**src/rtl/serial_pe_feeder_if.sv**
```systemverilog
// serial_pe_feeder_if -- bundles the job-control, neuron/weight RAM read,
// serial PE and result-buffer signals of serial_pe_feeder.
//   master : the feeder side (drives RAM reads, PE operands, result writes)
//   slave  : the environment side (RAMs, PE, result buffer, job requester)
// Signal names match the original flat port list one-for-one.
interface serial_pe_feeder_if #(
  parameter int NAW = 8,
  parameter int WAW = 16,
  parameter int RAW = 8
);
  // job control
  logic           start;
  logic [7:0]     vec_len;
  logic [7:0]     out_num;
  logic           busy;
  logic           done;
  // neuron RAM
  logic           nram_rd;
  logic [NAW-1:0] nram_addr;
  logic [15:0]    nram_data;
  // weight RAM
  logic           wram_rd;
  logic [WAW-1:0] wram_addr;
  logic [15:0]    wram_data;
  // serial PE
  logic [15:0]    pe_neuron;
  logic [15:0]    pe_weight;
  logic [1:0]     pe_ctl;
  logic           pe_vld;
  logic [31:0]    pe_result;
  logic           pe_vld_o;
  // result buffer
  logic           res_we;
  logic [RAW-1:0] res_addr;
  logic [31:0]    res_data;

  modport master (
    input  start, vec_len, out_num,
    input  nram_data, wram_data, pe_result, pe_vld_o,
    output busy, done,
    output nram_rd, nram_addr, wram_rd, wram_addr,
    output pe_neuron, pe_weight, pe_ctl, pe_vld,
    output res_we, res_addr, res_data
  );

  modport slave (
    output start, vec_len, out_num,
    output nram_data, wram_data, pe_result, pe_vld_o,
    input  busy, done,
    input  nram_rd, nram_addr, wram_rd, wram_addr,
    input  pe_neuron, pe_weight, pe_ctl, pe_vld,
    input  res_we, res_addr, res_data
  );
endinterface

```
**src/rtl/serial_pe_feeder.sv**
```systemverilog
// serial_pe_feeder -- sequences a matrix-vector job through a serial PE.
// For each of M outputs it streams N (neuron, weight) read pairs from the
// neuron and weight RAMs, one pair per cycle with no bubbles, tags the PE
// beats with first/last markers, and writes each PE result to the result
// buffer at consecutive addresses starting from 0.
// Ports:
//   clk    : clock, all state on rising edge
//   rst_n  : asynchronous active-low reset
//   bus    : serial_pe_feeder_if.master
//            start/vec_len(N)/out_num(M) job request, busy, done pulse,
//            nram_rd/nram_addr/nram_data, wram_rd/wram_addr/wram_data,
//            pe_neuron/pe_weight/pe_ctl/pe_vld, pe_result/pe_vld_o,
//            res_we/res_addr/res_data
module serial_pe_feeder #(
  parameter int NAW = 8,
  parameter int WAW = 16,
  parameter int RAW = 8
) (
  input  logic                clk,
  input  logic                rst_n,
  serial_pe_feeder_if.master  bus
);

  typedef enum logic [1:0] {
    IDLE  = 2'd0,
    RUN   = 2'd1,
    DRAIN = 2'd2,
    DONE  = 2'd3
  } state_t;

  state_t         state_q, state_d;

  logic [7:0]     n_q;        // latched N
  logic [7:0]     m_q;        // latched M
  logic [7:0]     beat_q;     // beat index i within current output
  logic [7:0]     out_q;      // output index o
  logic [WAW-1:0] waddr_q;    // o*N+i, kept as a running count
  logic [7:0]     res_cnt_q;  // results written so far in this job
  logic           pe_vld_q;
  logic [1:0]     pe_ctl_q;

  logic issue;
  logic last_beat;
  logic last_out;
  logic res_we;
  logic last_write;
  logic job_empty;

  assign issue      = (state_q == RUN);
  assign last_beat  = (beat_q == n_q - 8'd1);
  assign last_out   = (out_q == m_q - 8'd1);
  assign res_we     = bus.pe_vld_o && (state_q != IDLE);
  assign last_write = res_we && (res_cnt_q == m_q - 8'd1);
  assign job_empty  = (bus.vec_len == 8'd0) || (bus.out_num == 8'd0);

  // Next-state logic
  always_comb begin
    state_d = state_q;
    unique case (state_q)
      IDLE:    if (bus.start) state_d = job_empty ? DONE : RUN;
      RUN:     if (last_beat && last_out) state_d = DRAIN;
      DRAIN:   if (last_write) state_d = DONE;
      DONE:    state_d = IDLE;
      default: state_d = IDLE;
    endcase
  end

  always_ff @(posedge clk or negedge rst_n) begin
    if (!rst_n) state_q <= IDLE;
    else        state_q <= state_d;
  end

  // Job counters. wram_addr = o*N+i in o-major order is simply the number
  // of pairs issued so far, so a single incrementer replaces the multiply.
  always_ff @(posedge clk or negedge rst_n) begin
    if (!rst_n) begin
      n_q       <= '0;
      m_q       <= '0;
      beat_q    <= '0;
      out_q     <= '0;
      waddr_q   <= '0;
      res_cnt_q <= '0;
    end else begin
      unique case (state_q)
        IDLE: begin
          if (bus.start) begin
            n_q       <= bus.vec_len;
            m_q       <= bus.out_num;
            beat_q    <= '0;
            out_q     <= '0;
            waddr_q   <= '0;
            res_cnt_q <= '0;
          end
        end
        RUN: begin
          waddr_q <= waddr_q + WAW'(1);
          if (last_beat) begin
            beat_q <= '0;
            out_q  <= out_q + 8'd1;
          end else begin
            beat_q <= beat_q + 8'd1;
          end
          if (res_we) res_cnt_q <= res_cnt_q + 8'd1;
        end
        DRAIN: begin
          if (res_we) res_cnt_q <= res_cnt_q + 8'd1;
        end
        DONE: begin
          // Clear so res_addr and the address ports sit at 0 between jobs.
          beat_q    <= '0;
          out_q     <= '0;
          waddr_q   <= '0;
          res_cnt_q <= '0;
        end
        default: ;
      endcase
    end
  end

  // PE strobes trail the read issue by one cycle, lining up with RAM data.
  always_ff @(posedge clk or negedge rst_n) begin
    if (!rst_n) begin
      pe_vld_q <= 1'b0;
      pe_ctl_q <= 2'b00;
    end else begin
      pe_vld_q <= issue;
      pe_ctl_q <= issue ? {last_beat, (beat_q == 8'd0)} : 2'b00;
    end
  end

  assign bus.nram_rd   = issue;
  assign bus.wram_rd   = issue;
  assign bus.nram_addr = issue ? NAW'(beat_q) : '0;
  assign bus.wram_addr = issue ? waddr_q : '0;

  assign bus.pe_neuron = bus.nram_data;
  assign bus.pe_weight = bus.wram_data;
  assign bus.pe_vld    = pe_vld_q;
  assign bus.pe_ctl    = pe_ctl_q;

  assign bus.res_we    = res_we;
  assign bus.res_addr  = RAW'(res_cnt_q);
  assign bus.res_data  = bus.pe_result;

  assign bus.busy      = (state_q != IDLE);
  assign bus.done      = (state_q == DONE);

endmodule

```
**src/flat_wrapper.sv**
```systemverilog
// flat-port wrapper written by rule: the top's interface ports become plain ports
module serial_pe_feeder_flat 
#(
  parameter int NAW = 8,
  parameter int WAW = 16,
  parameter int RAW = 8
)
  (clk, rst_n, bus_start, bus_vec_len, bus_out_num, bus_nram_data, bus_wram_data, bus_pe_result, bus_pe_vld_o, bus_busy, bus_done, bus_nram_rd, bus_nram_addr, bus_wram_rd, bus_wram_addr, bus_pe_neuron, bus_pe_weight, bus_pe_ctl, bus_pe_vld, bus_res_we, bus_res_addr, bus_res_data);
  serial_pe_feeder_if #(.NAW(NAW), .WAW(WAW), .RAW(RAW)) bus_i ();
  input  logic clk;
  input  logic rst_n;
  input wire logic [$bits(bus_i.start)-1:0] bus_start;
  input wire logic [$bits(bus_i.vec_len)-1:0] bus_vec_len;
  input wire logic [$bits(bus_i.out_num)-1:0] bus_out_num;
  input wire logic [$bits(bus_i.nram_data)-1:0] bus_nram_data;
  input wire logic [$bits(bus_i.wram_data)-1:0] bus_wram_data;
  input wire logic [$bits(bus_i.pe_result)-1:0] bus_pe_result;
  input wire logic [$bits(bus_i.pe_vld_o)-1:0] bus_pe_vld_o;
  output wire logic [$bits(bus_i.busy)-1:0] bus_busy;
  output wire logic [$bits(bus_i.done)-1:0] bus_done;
  output wire logic [$bits(bus_i.nram_rd)-1:0] bus_nram_rd;
  output wire logic [$bits(bus_i.nram_addr)-1:0] bus_nram_addr;
  output wire logic [$bits(bus_i.wram_rd)-1:0] bus_wram_rd;
  output wire logic [$bits(bus_i.wram_addr)-1:0] bus_wram_addr;
  output wire logic [$bits(bus_i.pe_neuron)-1:0] bus_pe_neuron;
  output wire logic [$bits(bus_i.pe_weight)-1:0] bus_pe_weight;
  output wire logic [$bits(bus_i.pe_ctl)-1:0] bus_pe_ctl;
  output wire logic [$bits(bus_i.pe_vld)-1:0] bus_pe_vld;
  output wire logic [$bits(bus_i.res_we)-1:0] bus_res_we;
  output wire logic [$bits(bus_i.res_addr)-1:0] bus_res_addr;
  output wire logic [$bits(bus_i.res_data)-1:0] bus_res_data;
  assign bus_i.start = bus_start;
  assign bus_i.vec_len = bus_vec_len;
  assign bus_i.out_num = bus_out_num;
  assign bus_i.nram_data = bus_nram_data;
  assign bus_i.wram_data = bus_wram_data;
  assign bus_i.pe_result = bus_pe_result;
  assign bus_i.pe_vld_o = bus_pe_vld_o;
  assign bus_busy = bus_i.busy;
  assign bus_done = bus_i.done;
  assign bus_nram_rd = bus_i.nram_rd;
  assign bus_nram_addr = bus_i.nram_addr;
  assign bus_wram_rd = bus_i.wram_rd;
  assign bus_wram_addr = bus_i.wram_addr;
  assign bus_pe_neuron = bus_i.pe_neuron;
  assign bus_pe_weight = bus_i.pe_weight;
  assign bus_pe_ctl = bus_i.pe_ctl;
  assign bus_pe_vld = bus_i.pe_vld;
  assign bus_res_we = bus_i.res_we;
  assign bus_res_addr = bus_i.res_addr;
  assign bus_res_data = bus_i.res_data;
  serial_pe_feeder #(.NAW(NAW), .WAW(WAW), .RAW(RAW)) u_core (.clk(clk), .rst_n(rst_n), .bus(bus_i));
endmodule
```
**config.mk**
```make
export PLATFORM = ihp-sg13g2
export DESIGN_NAME = serial_pe_feeder_flat
export DESIGN_NICKNAME = d
export VERILOG_FILES = /design/src/rtl/serial_pe_feeder_if.sv /design/src/rtl/serial_pe_feeder.sv /design/src/flat_wrapper.sv
export SDC_FILE = /design/constraint.sdc
export NUM_CORES = 1
export LEC_CHECK = 0
export BUFFER_PORTS_ARGS = -buffer_cell sg13g2_buf_2
export CORE_AREA = 20 20 142 145
export DETAILED_ROUTE_END_ITERATION = 6
export DIE_AREA = 0 0 162 165
export GPL_TIMING_DRIVEN = 0
export PLACE_DENSITY = 0.91
export SYNTH_ARGS = -nofsm -noshare
export SYNTH_HDL_FRONTEND = slang
export SYNTH_SLANG_ARGS = --single-unit
```
**constraint.sdc**
```tcl
create_clock -name clk -period 4.4 [get_ports clk]
set_clock_uncertainty 0.15 [all_clocks]
set_input_delay 0.88 -clock clk [delete_from_list [all_inputs] [get_ports clk]]
set_output_delay 0.88 -clock clk [all_outputs]
set_load 0.05 [all_outputs]
```
After elaboration in Yosys (flattened, before gate mapping)
Cells that the tools add are included.

word-level totals
  register bits = 61
  word-level logic and storage cells = 59
  input bits = 84
  output and inout bits = 104

operators by class
  equality and inequality tests = 11
  mux-type cells = 17
  $add $sub $neg = 6
  reduce and logical (&&, ||, !) cells = 16

operators by type and width
  kind                                                                     count
  8-bit case mux with 3 select lines                                       3
  16-bit case mux with 3 select lines                                      1
  8-bit 2-to-1 mux                                                         5
  16-bit 2-to-1 mux                                                        2
  8-bit by 1-bit adder with 8-bit output, second input constant            3
  8-bit == test                                                            3
  8-bit logical NOT                                                        3
  16-bit by 1-bit adder with 16-bit output, second input constant          1
  8-bit by 1-bit subtractor with 8-bit output, second input constant       2
  2-bit 2-to-1 mux                                                         5
  2-bit case mux with 4 select lines                                       1
  2-bit inequality test, second input constant                             3
  2-bit AND reduction                                                      3
  3-bit AND reduction                                                      2
  2-bit == test, second input constant                                     2
  2-bit by 1-bit inequality test with 1-bit output, second input constant  2
  1-bit logical AND                                                        3
  3-bit nonzero test                                                       1
  2-bit by 1-bit == test with 1-bit output, second input constant          1
  2-bit logical NOT                                                        1
  2-bit nonzero test                                                       1
  2-bit OR reduction                                                       1
  1-bit logical OR                                                         1

Depth between registers and ports, before layout
  depth in word-level cells = 5
  depth in mapped cells = 9
  gate-level depth less buffers = 7

Worst setup path before layout
No wires, ideal clock.

  path type = register -> output
  from = register u_core.state_q[1]
  to = output bus_nram_addr[0]
  required time = 3.370 ns
  slack = 2.223 ns
  arrival = 1.147 ns
  cell stages (with the launch flop) = 8
  path buffers = 3
  cells stage by stage = dfrbpq_1 inv_1 nand2_1 buf_2 inv_1 buf_2 buf_1 and2_1

between the ends
  word-level cells in the longest chain between the ends = 2

ends and longest elaborated chain
  what                                      line                     source
  start, declared                           serial_pe_feeder.sv:31   state_t state_q, state_d;
  start signal, assigned                    serial_pe_feeder.sv:70   else state_q <= state_d;
  2-bit by 1-bit == test with 1-bit output  serial_pe_feeder.sv:49   assign issue = (state_q == RUN);
  net bus_nram_rd                           flat_wrapper.sv:21       output wire logic [$bits(bus_i.nram_rd)-1:0] bus_nram_rd;
  8-bit 2-to-1 mux                          serial_pe_feeder.sv:133  assign bus.nram_addr = issue ? NAW'(beat_q) : '0;
  end, declared                             flat_wrapper.sv:22       output wire logic [$bits(bus_i.nram_addr)-1:0] bus_nram_addr;

The timed path passes the listed nets, and every way through them passes these cells.

Worst setup path in the final report
  from = register u_core.state_q[1]
  to = output bus_nram_addr[7]

between the ends
  word-level cells in the longest chain between the ends = 2

ends and longest elaborated chain
  what                                      line
  2-bit by 1-bit == test with 1-bit output  serial_pe_feeder.sv:49
  8-bit 2-to-1 mux                          serial_pe_feeder.sv:133

No other way between the ends.

==> results.json <==
{
  "overflow": 0,
  "drv_fanout": 1,
  "switchingPower_w": 0.000708,
  "finalSetupTns_ns": 0,
  "max_cap_viol_count": 0,
  "critPathMaxFanout": 8,
  "synth_cells": 493,
  "power_frac_seq_pct": 45.5,
  "fin_crit_ns": 3.00,
  "cts-root-buf": "buf_4",
  "htreeDepth": 4,
  "path_class": "reg2out",
  "grt_pass1_vias": 3931,
  "grt_pass1_wl_um": 28200,
  "violations": "max-fanout violations",
  "ios": 188,
  "cts_max_path_buffers": 2,
  "routed_wl_um": 18700,
  "taps": 0,
  "route.detailed.drc": 0,
  "final_area_um2": 8970,
  "min_path_type": "reg2reg",
  "grt_max_degree": 17,
  "power.total_w": 0.00223,
  "outcome": "complete, but fails checks",
  "finalHoldViolCount": 0,
  "setup_viol": 0,
  "synthTopCellsByArea": "dfrbpq_1 41%, buf_1 9.1%, mux2_1 7.0%",
  "synthTopCellsByCount": "91 x buf_1, 61 x dfrbpq_1, 35 x nor2_1",
  "yosysWarnings": 1,
  "finalWeightedCongestion": 0.720,
  "vias": 3955,
  "dr.pass1.iters": 5,
  "post-dp-hpwl_um": 15600,
  "cts_buffers": 17,
  "hold_slack_ns": 0.151,
  "fin_nets": 746,
  "tightest_slew_ns": 0.337,
  "start_kind": "register",
  "finalMaxSlewViolations": 0,
  "clock.fmax_mhz": 333,
  "insertion_delay_ns": 0.34,
  "yosysMostFrequentCell": "buf_1",
  "vias_per_cell": 5.97,
  "syn_area_um2": 7250,
  "synth_top_area_share_pct": 41.2,
  "ctsResizeCount": 0,
  "ir_drop_v": 0.00633,
  "antenna_found_initial": 0,
  "drt_iter0_markers": 295,
  "start_util_pct": 49.4,
  "cts_setup_buffers": 0,
  "synthDistinctLibCells": 30,
  "die_y_um": 165,
  "period_share_pct": 68.2,
  "synthToLayoutAreaGrowth_pct": 23.7,
  "postRouteAntennaNets": 0,
  "rsz0062_at_grt": "false",
  "ys_seq_area_share_pct": 41.2,
  "synth.ff_latch_count": 61,
  "num_rows": 32,
  "power_density_nw_per_um2": 248,
  "worstPathRequired_ns": 3.37,
  "wl_per_cell_um": 28.2,
  "cts_tree": "built",
  "drive_gt1_share_pct": 22.6,
  "n_antenna_cell": 0,
  "crit_path_end_kind": "output port",
  "die_width_um": 162,
  "internal_power_w": 0.00152,
  "dpl-instance-area_um2": 8560,
  "yosys.area.top_type": "dfrbpq_1",
  "slew_headroom_pct": 86.5,
  "core_area_um2": 14700,
  "syn_avg_cell_area_um2": 14.7,
  "grt_usage_pct": 9.58,
  "cts_sinks": 61,
  "path_clk_slew_ns": 0.03,
  "p_comb_share_pct": 35.1,
  "hold_buffers": 0,
  "syn_nets": 577,
  "arrival_ns": 1.97,
  "io_buffer_count": 123,
  "yosys_most_used_dff": "dfrbpq_1",
  "switching_share_pct": 31.8,
  "p_clk_share_pct": 19.4,
  "power_leakage_nw": 413,
  "dieArea_um2": 26700
}
-- critical path: stages, from the launching register on --
cell and delay, ns:
dfrbpq_1 0.18, inv_1 0.08, nand2_1 0.07, buf_2 0.11, buf_1 0.18, inv_1 0.12, buf_2 0.12, buf_1 0.17
buf_1 0.14, buf_1 0.18, and2_1 0.14, buf_2 0.15
-- power groups by stage --
| stage | clock network (W) | registers, W | logic (W) |
|---|---|---|---|
| after floorplan | 0 | 0.00103 | 0.000553 |
| after global placement | 0 | 0.00101 | 0.000736 |
| after detailed placement | 0 | 0.00102 | 0.000779 |
| after CTS | 0.000437 | 0.00101 | 0.000783 |
| after global routing | 0.000460 | 0.00103 | 0.000842 |
| final | 0.000431 | 0.00101 | 0.000782 |
-- path summary, 6_finish.rpt --
check / from / to / slack [ns] / cells after the start
worst max-delay path: u_core.state_q[1]$_DFFE_PN0P_ / bus_nram_addr[7] / 1.40 / 11
max in group asynchronous: rst_n / u_core.out_q[0]$_DFFE_PN0P_ / 2.63 / 5
worst max register to register: u_core.state_q[1]$_DFFE_PN0P_ / u_core.out_q[5]$_DFFE_PN0P_ / 2.27 / 12
min in group asynchronous: rst_n / u_core.waddr_q[8]$_DFFE_PN0P_ / 0.90 / 3
worst min register to register: u_core.waddr_q[11]$_DFFE_PN0P_ / u_core.waddr_q[11]$_DFFE_PN0P_ / 0.15 / 1
worst min-delay path: u_core.waddr_q[11]$_DFFE_PN0P_ / u_core.waddr_q[11]$_DFFE_PN0P_ / 0.15 / 1
-- layout by cell type (no fill, tap or decap), drive strengths merged, types with 18 or more instances in the layout --
cell type and count:
and2 33, buf 264, dfrbpq 61, inv 18, mux2 28, nand2 26, nand3 18, nor2 35
nor4 21, o21ai 23, xnor2 19
-- cell type report --
class	instances	area, um^2
Clock inverter	3	16.3
Sequential cell	61	2990
Multi-Input combinational cell	320	3460
Fill cell	776	5720
Buffer	97	720
Inverter	15	81.6
Clock buffer	17	392
Timing Repair Buffer	150	1310
-- registers in the layout (all words and copies together), names as in the netlist --
register	flops
u_core.bus.pe_vld	1
u_core.bus.res_addr	8
u_core.n_q	8
u_core.beat_q	8
u_core.m_q	8
u_core.bus.pe_ctl	2
u_core.out_q	8
u_core.state_q	2
u_core.waddr_q	16
-- logic make-up (layout without fill, tap and decap cells) --
logic type	count (synthesis)	after routing	share of synthesized area [%]
DFF	61	61	41.2
AOI/OAI and AO/OA	60	60	8.68
muxes	28	28	7.01
and+or+nand+nor	199	199	25.4
xor gates and xnor gates	33	33	6.61
buffers and inverters	112	282	11.1
-- metrics by stage --
step | cells | worst slack (ns) | utilization (%)
final | 663 | 1.40 | 61.1
after global routing | 663 | 1.20 | 61.1
after CTS | 663 | 1.38 | 61.1
after detailed placement | 643 | 1.75 | 58.3
after global placement | 616 | 2.14 | 57.0
after floorplan | 493 | 2.22 | -
-- layer usage --
| layer | GRT usage, % | wire length [um] | vias up |
|---|---|---|---|
| Metal4 | 0.402 | 1090 | 4 |
| Metal1 | - | - | 1999 |
| Metal2 | 24.2 | 9200 | 1762 |
| Metal5 | 0 | 36 | - |
| Metal3 | 14.9 | 8390 | 190 |
Power figures use the tool's default switching activity.
